===== config.mk =====
export PLATFORM = ihp-sg13g2
export DESIGN_NAME = array_serializer
export DESIGN_NICKNAME = d
export VERILOG_FILES = /design/src/rtl/array_serializer.sv
export SDC_FILE = /design/constraint.sdc
export NUM_CORES = 1
export LEC_CHECK = 0
export BUFFER_PORTS_ARGS = -buffer_cell sg13g2_buf_2
export CAP_MARGIN = 20
export CORE_MARGIN = 20
export CORE_UTILIZATION = 55
export CTS_CLUSTER_SIZE = 8
export DETAILED_ROUTE_END_ITERATION = 10
export PLACE_DENSITY = 0.85
export SLEW_MARGIN = 20
export SYNTH_ARGS = -nofsm -noshare
export SYNTH_HDL_FRONTEND = slang
export SYNTH_SLANG_ARGS = --single-unit

===== constraint.sdc =====
create_clock -name CLK -period 2.32 [get_ports CLK]
set_clock_uncertainty 0.1 [all_clocks]
set_input_delay 0.116 -clock CLK [delete_from_list [all_inputs] [get_ports CLK]]
set_output_delay 0.116 -clock CLK [all_outputs]
set_load 0.03 [all_outputs]

===== src/rtl/array_serializer.sv =====
// Word-to-element serializer: captures an N x W word, then streams its
// elements 0..N-1 one per beat with index and last-beat flag.
module array_serializer #(
  parameter int N  = 3,
  parameter int W  = 8,
  parameter int IW = (N > 1) ? $clog2(N) : 1
) (
  input  logic                CLK,
  input  logic                ASYNCRESETN,
  input  logic                I_valid,
  output logic                I_ready,
  input  logic [N-1:0][W-1:0] I,
  output logic                O_valid,
  input  logic                O_ready,
  output logic [W-1:0]        O,
  output logic [IW-1:0]       O_index,
  output logic                O_last
);

  typedef enum logic {
    IDLE,
    SEND
  } state_t;

  localparam logic [IW-1:0] LAST = IW'(N - 1);

  state_t               state;
  state_t               state_nxt;
  logic [N-1:0][W-1:0]  data_q;
  logic [IW-1:0]        idx;
  logic                 at_last;
  logic                 load;
  logic                 beat;

  assign at_last = (idx == LAST);
  assign load    = I_valid & I_ready;
  assign beat    = O_valid & O_ready;

  always_ff @(posedge CLK or negedge ASYNCRESETN) begin
    if (!ASYNCRESETN) begin
      state <= IDLE;
    end else begin
      state <= state_nxt;
    end
  end

  always_comb begin
    state_nxt = state;
    unique case (state)
      IDLE: begin
        if (I_valid) begin
          state_nxt = SEND;
        end
      end
      SEND: begin
        if (O_ready && at_last && !I_valid) begin
          state_nxt = IDLE;
        end
      end
      default: state_nxt = IDLE;
    endcase
  end

  // I_ready is the only output with a combinational input path (O_ready)
  always_comb begin
    O_valid = 1'b0;
    I_ready = 1'b0;
    O       = '0;
    O_index = idx;
    O_last  = 1'b0;
    unique case (state)
      IDLE: begin
        I_ready = ASYNCRESETN;
      end
      SEND: begin
        O_valid = 1'b1;
        I_ready = ASYNCRESETN & O_ready & at_last;
        O       = data_q[idx];
        O_last  = at_last;
      end
      default: begin
        O_valid = 1'b0;
      end
    endcase
  end

  always_ff @(posedge CLK or negedge ASYNCRESETN) begin
    if (!ASYNCRESETN) begin
      data_q <= '0;
      idx    <= '0;
    end else if (load) begin
      data_q <= I;
      idx    <= '0;
    end else if (beat) begin
      idx <= at_last ? '0 : idx + 1'b1;
    end
  end

endmodule

==> impl_metrics.py, run 1 <==
metrics = {
    "synthesis": {
        "synth_top_area_cell": "dfrbpq_1",
        "ys_ff_latch": 27,
        "synth_area_leaders": "dfrbpq_1 57%, mux2_1 25%, buf_16 3.9%, a22oi_1 3.7%, nor2_1 2.5%",
        "post-synth-top-area-fraction_pct": 56.8,
        "yosysWarnings": 1,
        "synth_area_um2": 2330,
        "synthCells": 96,
        "synth.avg_cell_area_um2": 24.2,
        "ys_types": 17,
        "yosysSeqAreaShare_pct": 56.8,
        "synth_nets": 124,
    },
    "final_layout": {
        "final_common_cell": "buf_2",
        "nNetsFinal": 202,
        "nFillCells": 155,
        "areaGrowthSynthToFinish_pct": 33.1,
        "multiInputGateArea_um2": 871,
        "diodes": 0,
        "drive_gt1_share_pct": 27.2,
        "seq_area_um2": 1320,
        "final_cell_mix": "45 x buf_2, 32 x mux2_1, 27 x dfrbpq_1",
        "fin_util_pct": 79.1,
    },
    "power": {
        "p_leak_nw": 77.4,
        "ir_drop_mv": 4.62,
        "p_per_area_nw_per_um2": 592,
    },
    "drt": {
        "drcViolationCount": 0,
        "vias_per_cell": 6.12,
        "wl_metal4_um": 84,
        "dr_wl_metal3_um": 1830,
        "wl_per_cell_um": 28.5,
        "drt_wl_total_um": 4940,
        "drt-initial-drc-count": 68,
        "vias": 1059,
        "postRouteAntennaNets": 0,
        "firstDrtPassIters": 4,
        "wl_metal2_um": 3030,
    },
    "sta": {
        "timing.setup.tns_ps": 0,
        "max_slew_margin_pct": 91.0,
        "drv_slew": 0,
        "fmax_mhz": 661,
        "rsz0062_at_grt": "no",
        "final.min_clock_period_ps": 1510,
        "hold_violations": 0,
        "fin_crit_sh_pct": 65.2,
        "finalSetupViolCount": 0,
        "worstMarginPinSlew_ps": 227,
        "drv_fanout": 0,
    },
    "global_route": {
        "grt_overflow": 0,
        "grt_usage_pct": 6.18,
        "grt_pass1_wl_um": 7180,
        "grt_pass1_vias": 1036,
        "antenna_found_initial": 0,
        "grt_max_degree": 9,
    },
    "die": {
        "die_h_um": 105,
        "floorplan.initialDensity_pct": 59.4,
        "num_tap_cells": 0,
        "coreArea_um2": 3920,
        "die_w_um": 105,
        "die_area_um2": 11000,
        "ios": 41,
        "rows": 16,
    },
    "hold_path": {
        "holdPathEnd": "O_index[1]",
        "hold_depth": 3,
        "hp-start": "O_ready",
        "min_path_type": "in2reg",
    },
    "clock_tree": {
        "clockBufferDepth": 2,
        "numCtsBuffers": 5,
        "htree_levels": 2,
        "cts_sinks": 27,
        "postCtsSetupBuffers": 0,
        "clk_pin_slew_worst_paths_ps": 80,
        "cts_tree": "built",
        "cts-root-buf": "buf_2",
        "worstSkewPairLatency_ps": 200,
        "ctsHoldBuffers": 16,
        "cts_resized": 0,
    },
    "worst_setup_path": {
        "crit_path_start_kind": "register",
        "arrival_ps": 1300,
        "rr_startpoint": "O_index[0]",
        "r2r_cells": 4,
        "reg2reg_to": "data_q[16]",
        "crit_required_ps": 2100,
        "end_kind": "output port",
        "crit_fanout": 8,
        "reg2reg_slack_ps": 1000,
        "worstSetupPathType": "reg2out",
    },
    "placed_design": {
        "hpwl_um": 3600,
        "routabilityCongestion": 0.527,
        "portBuffers": 40,
    },
    "outcome": {
        "status": "finished clean",
    },
    "flow_run": {
        "cap_violations": 0,
    },
}
metal layers:
layer   track usage, %  part of all wire [%]  vias up
Metal1               -                     -      519
Metal2            18.1                    61      515
Metal3            8.04                    37       25
Metal4               0                   1.7        0
Metal5               0                     0        -
layout make-up:
cell class	count	area share [%]
timing repair buffer	75	27.2
multi-input combinational	63	28.1
inverter	2	0.351
sequential	27	42.7
clock buffer	5	1.46
clock inverter	1	0.176
cell usage after synthesis:
cell type   n
a21oi_1     2
a21oi_2     1
a22oi_1     8
and2_1      2
buf_16      2
buf_2       1
buf_8       1
dfrbpq_1   27
inv_1       2
mux2_1     32
nand2_1     5
nand2b_1    1
nand3b_1    1
nand4_1     1
nor2_1      8
nor2b_2     1
or3_1       1
registers in the layout (all words and copies together) (netlist names):
register  flops
state         1
data_q       24
O_index       2
logic make-up after synthesis:
kind of cell           Yosys count  synth area share (%)
and+or+nand+nor                 20                  7.33
AOI/OAI and AO/OA               11                  5.13
buffers and inverters            6                  5.77
muxes                           32                  24.9
DFF                             27                  56.8
critical path: stages (launching register included):
cell and delay (ps):
dfrbpq_1 260, buf_1 190, nor2b_2 150, buf_1 160, a22oi_1 100, nor2_1 80, buf_2 140
how the worst max path moves through the flow:
stage / from / end / slack [ps] / cells past startpoint
floorplan: O_index[0] / O[0] / 1230 / 4
global placement: O_index[0] / data_q[0] / 1090 / 4
detailed placement: O_index[0] / data_q[0] / 1040 / 4
CTS: O_index[0] / O[6] / 810 / 6
global route: O_index[0] / O[6] / 680 / 6
finish: O_index[0] / O[6] / 810 / 6
report_power, final:
part | internal (W) | switching, W | total [W]
Sequential | 0.000920 | 0.0000950 | 0.00102
Clock | 0.0000448 | 0.0000923 | 0.000137
Combinational | 0.000341 | 0.000341 | 0.000682
through the flow:
stage / setup WS [ps] / cells / cell area, µm² / hold slack [ps] / power, W
after floorplan: 1230 / 96 / 2330 / 113 / 0.00147
after global placement: 1090 / 142 / 2640 / 184 / 0.00166
after detailed placement: 1040 / 142 / 2640 / 194 / 0.00169
after CTS: 810 / 164 / 2950 / 0.0619 / 0.00183
after global routing: 684 / 173 / 3100 / 13.5 / 0.00192
final: 808 / 173 / 3100 / 32.5 / 0.00183
Power figures use the tool's default switching activity.
==> run 2, diff against run 1 <==
CORE_UTILIZATION = 51   (was 55)
PLACE_DENSITY = 0.8   (was 0.85)
clock period = 1.55 ns   (was 2.32 ns; I/O delays follow)
==> impl_metrics.py, run 2 (same netlist as run 1, synthesis figures left out) <==
metrics = {
    "sta": {
        "timing.setup.tns_ps": 0,
        "rsz0062_at_grt": "no",
        "max_slew_margin_pct": 91.4,
        "final.min_clock_period_ps": 1400,
        "worstMarginPinSlew_ps": 215,
        "drv_slew": 0,
        "drv_fanout": 0,
        "hold_violations": 0,
        "fmax_mhz": 715,
        "fin_crit_sh_pct": 90.3,
        "finalSetupViolCount": 0,
    },
    "final_layout": {
        "nFillCells": 183,
        "drive_gt1_share_pct": 27.5,
        "final_cell_area_um2": 3170,
        "top_register": "data_q",
        "final_common_cell": "buf_2",
        "largest_reg_flops": 24,
        "diodes": 0,
        "nNetsFinal": 207,
        "areaGrowthSynthToFinish_pct": 36.2,
        "fin_util_pct": 73.4,
        "final_cell_mix": "46 x buf_2, 32 x mux2_1, 27 x dfrbpq_1, 27 x dlygate4sd3_1, 11 x buf_1",
        "seq_area_um2": 1320,
        "multiInputGateArea_um2": 871,
    },
    "die": {
        "coreArea_um2": 4320,
        "die_w_um": 108,
        "die_h_um": 108,
        "floorplan.initialDensity_pct": 53.9,
        "rows": 17,
        "die_area_um2": 11600,
        "ios": 41,
        "num_tap_cells": 0,
    },
    "placed_design": {
        "dpl_cell_area_um2": 2680,
        "hpwl_um": 3540,
        "portBuffers": 40,
        "routabilityCongestion": 0.530,
    },
    "clock_tree": {
        "cts_tree": "built",
        "cts_sinks": 27,
        "htree_levels": 2,
        "worstSkewPairLatency_ps": 200,
        "numCtsBuffers": 5,
        "postCtsSetupBuffers": 0,
        "cts-root-buf": "buf_2",
        "clk_pin_slew_worst_paths_ps": 70,
        "clockBufferDepth": 2,
    },
    "drt": {
        "drt_wl_total_um": 4610,
        "drt-initial-drc-count": 81,
        "firstDrtPassIters": 4,
        "wl_per_cell_um": 25.9,
        "vias": 964,
        "vias_per_cell": 5.42,
        "drcViolationCount": 0,
        "postRouteAntennaNets": 0,
    },
    "worst_setup_path": {
        "arrival_ps": 1220,
        "crit_fanout": 8,
        "end_kind": "output port",
        "crit_path_start_kind": "register",
        "crit_required_ps": 1370,
        "worstSetupPathType": "reg2out",
    },
    "global_route": {
        "metal4_usage_pct": 0,
        "grtUsagemetal3_pct": 8.46,
        "grt_max_degree": 9,
        "gr-usage-metal2_pct": 16.3,
        "grt_pass1_vias": 1066,
        "grt_overflow": 0,
        "antenna_found_initial": 0,
        "grt_usage_pct": 5.93,
        "top_usage_layer": "Metal2",
        "grt_pass1_wl_um": 7150,
    },
    "power": {
        "p_leak_nw": 99.9,
        "total_power_w": 0.00274,
        "p_per_area_nw_per_um2": 865,
        "ir_drop_mv": 5.24,
    },
    "flow_run": {
        "cap_violations": 0,
    },
    "outcome": {
        "status": "finished clean",
    },
    "hold_path": {
        "min_path_type": "reg2reg",
    },
}
## run 2: cell count changes in the layout (fill, tap and decap cells not counted), sizes merged
cell         delta
buf             +3
dlygate4sd3     +2
## run 2: area by class of cell
class	instances	area share [%]
clock buffer	5	1.43
clock inverter	1	0.172
sequential	27	41.7
timing repair buffer	80	28.9
multi-input combinational	63	27.5
inverter	2	0.343
## run 2: worst max-delay path: stages, from the launching register on
cell      delay, ps
dfrbpq_1        200
buf_1           180
buf_2           190
mux2_1          180
a22oi_1         100
nor2_1           50
buf_2           120
## run 2: where the power goes
part           internal [W]  switching (W)
combinational      0.000525       0.000524
sequential          0.00138       0.000120
clock             0.0000668       0.000130
## run 2: path summary, 6_finish.rpt
| kind | startpoint | to | slack [ps] | depth (start not counted) |
|---|---|---|---|---|
| max in group asynchronous | ASYNCRESETN | data_q[3] | 460 | 4 |
| min in group asynchronous | ASYNCRESETN | data_q[4] | 360 | 2 |
| min reg2reg | data_q[10] | data_q[10] | 230 | 1 |
| min | data_q[10] | data_q[10] | 230 | 1 |
| max | O_index[0] | O[1] | 150 | 6 |
| max reg2reg | O_index[1] | data_q[19] | 240 | 4 |
## run 2: what timing repair did
| action | CTS | global route |
|---|---|---|
| gates resized for setup | 0 | 1 |
| hold endpoints to repair | 29 | 0 |
| setup endpoints to repair | 0 | 3 |
| hold buffers | 27 | 0 |
## run 2: per-layer routing
| layer | wire length, µm | vias up | part of all wire (%) |
|---|---|---|---|
| Metal5 | 2 | - | 0.043 |
| Metal4 | 27 | 2 | 0.59 |
| Metal3 | 1880 | 13 | 41 |
| Metal1 | - | 530 | - |
| Metal2 | 2710 | 419 | 59 |
## run 2: through the flow
step	setup slack [ps]	cells	hold slack (ps)
finish	151	178	229
global route	26.2	178	243
CTS	59.1	178	233
detailed placement	240	145	151
global placement	360	145	145
floorplan	466	96	74.3
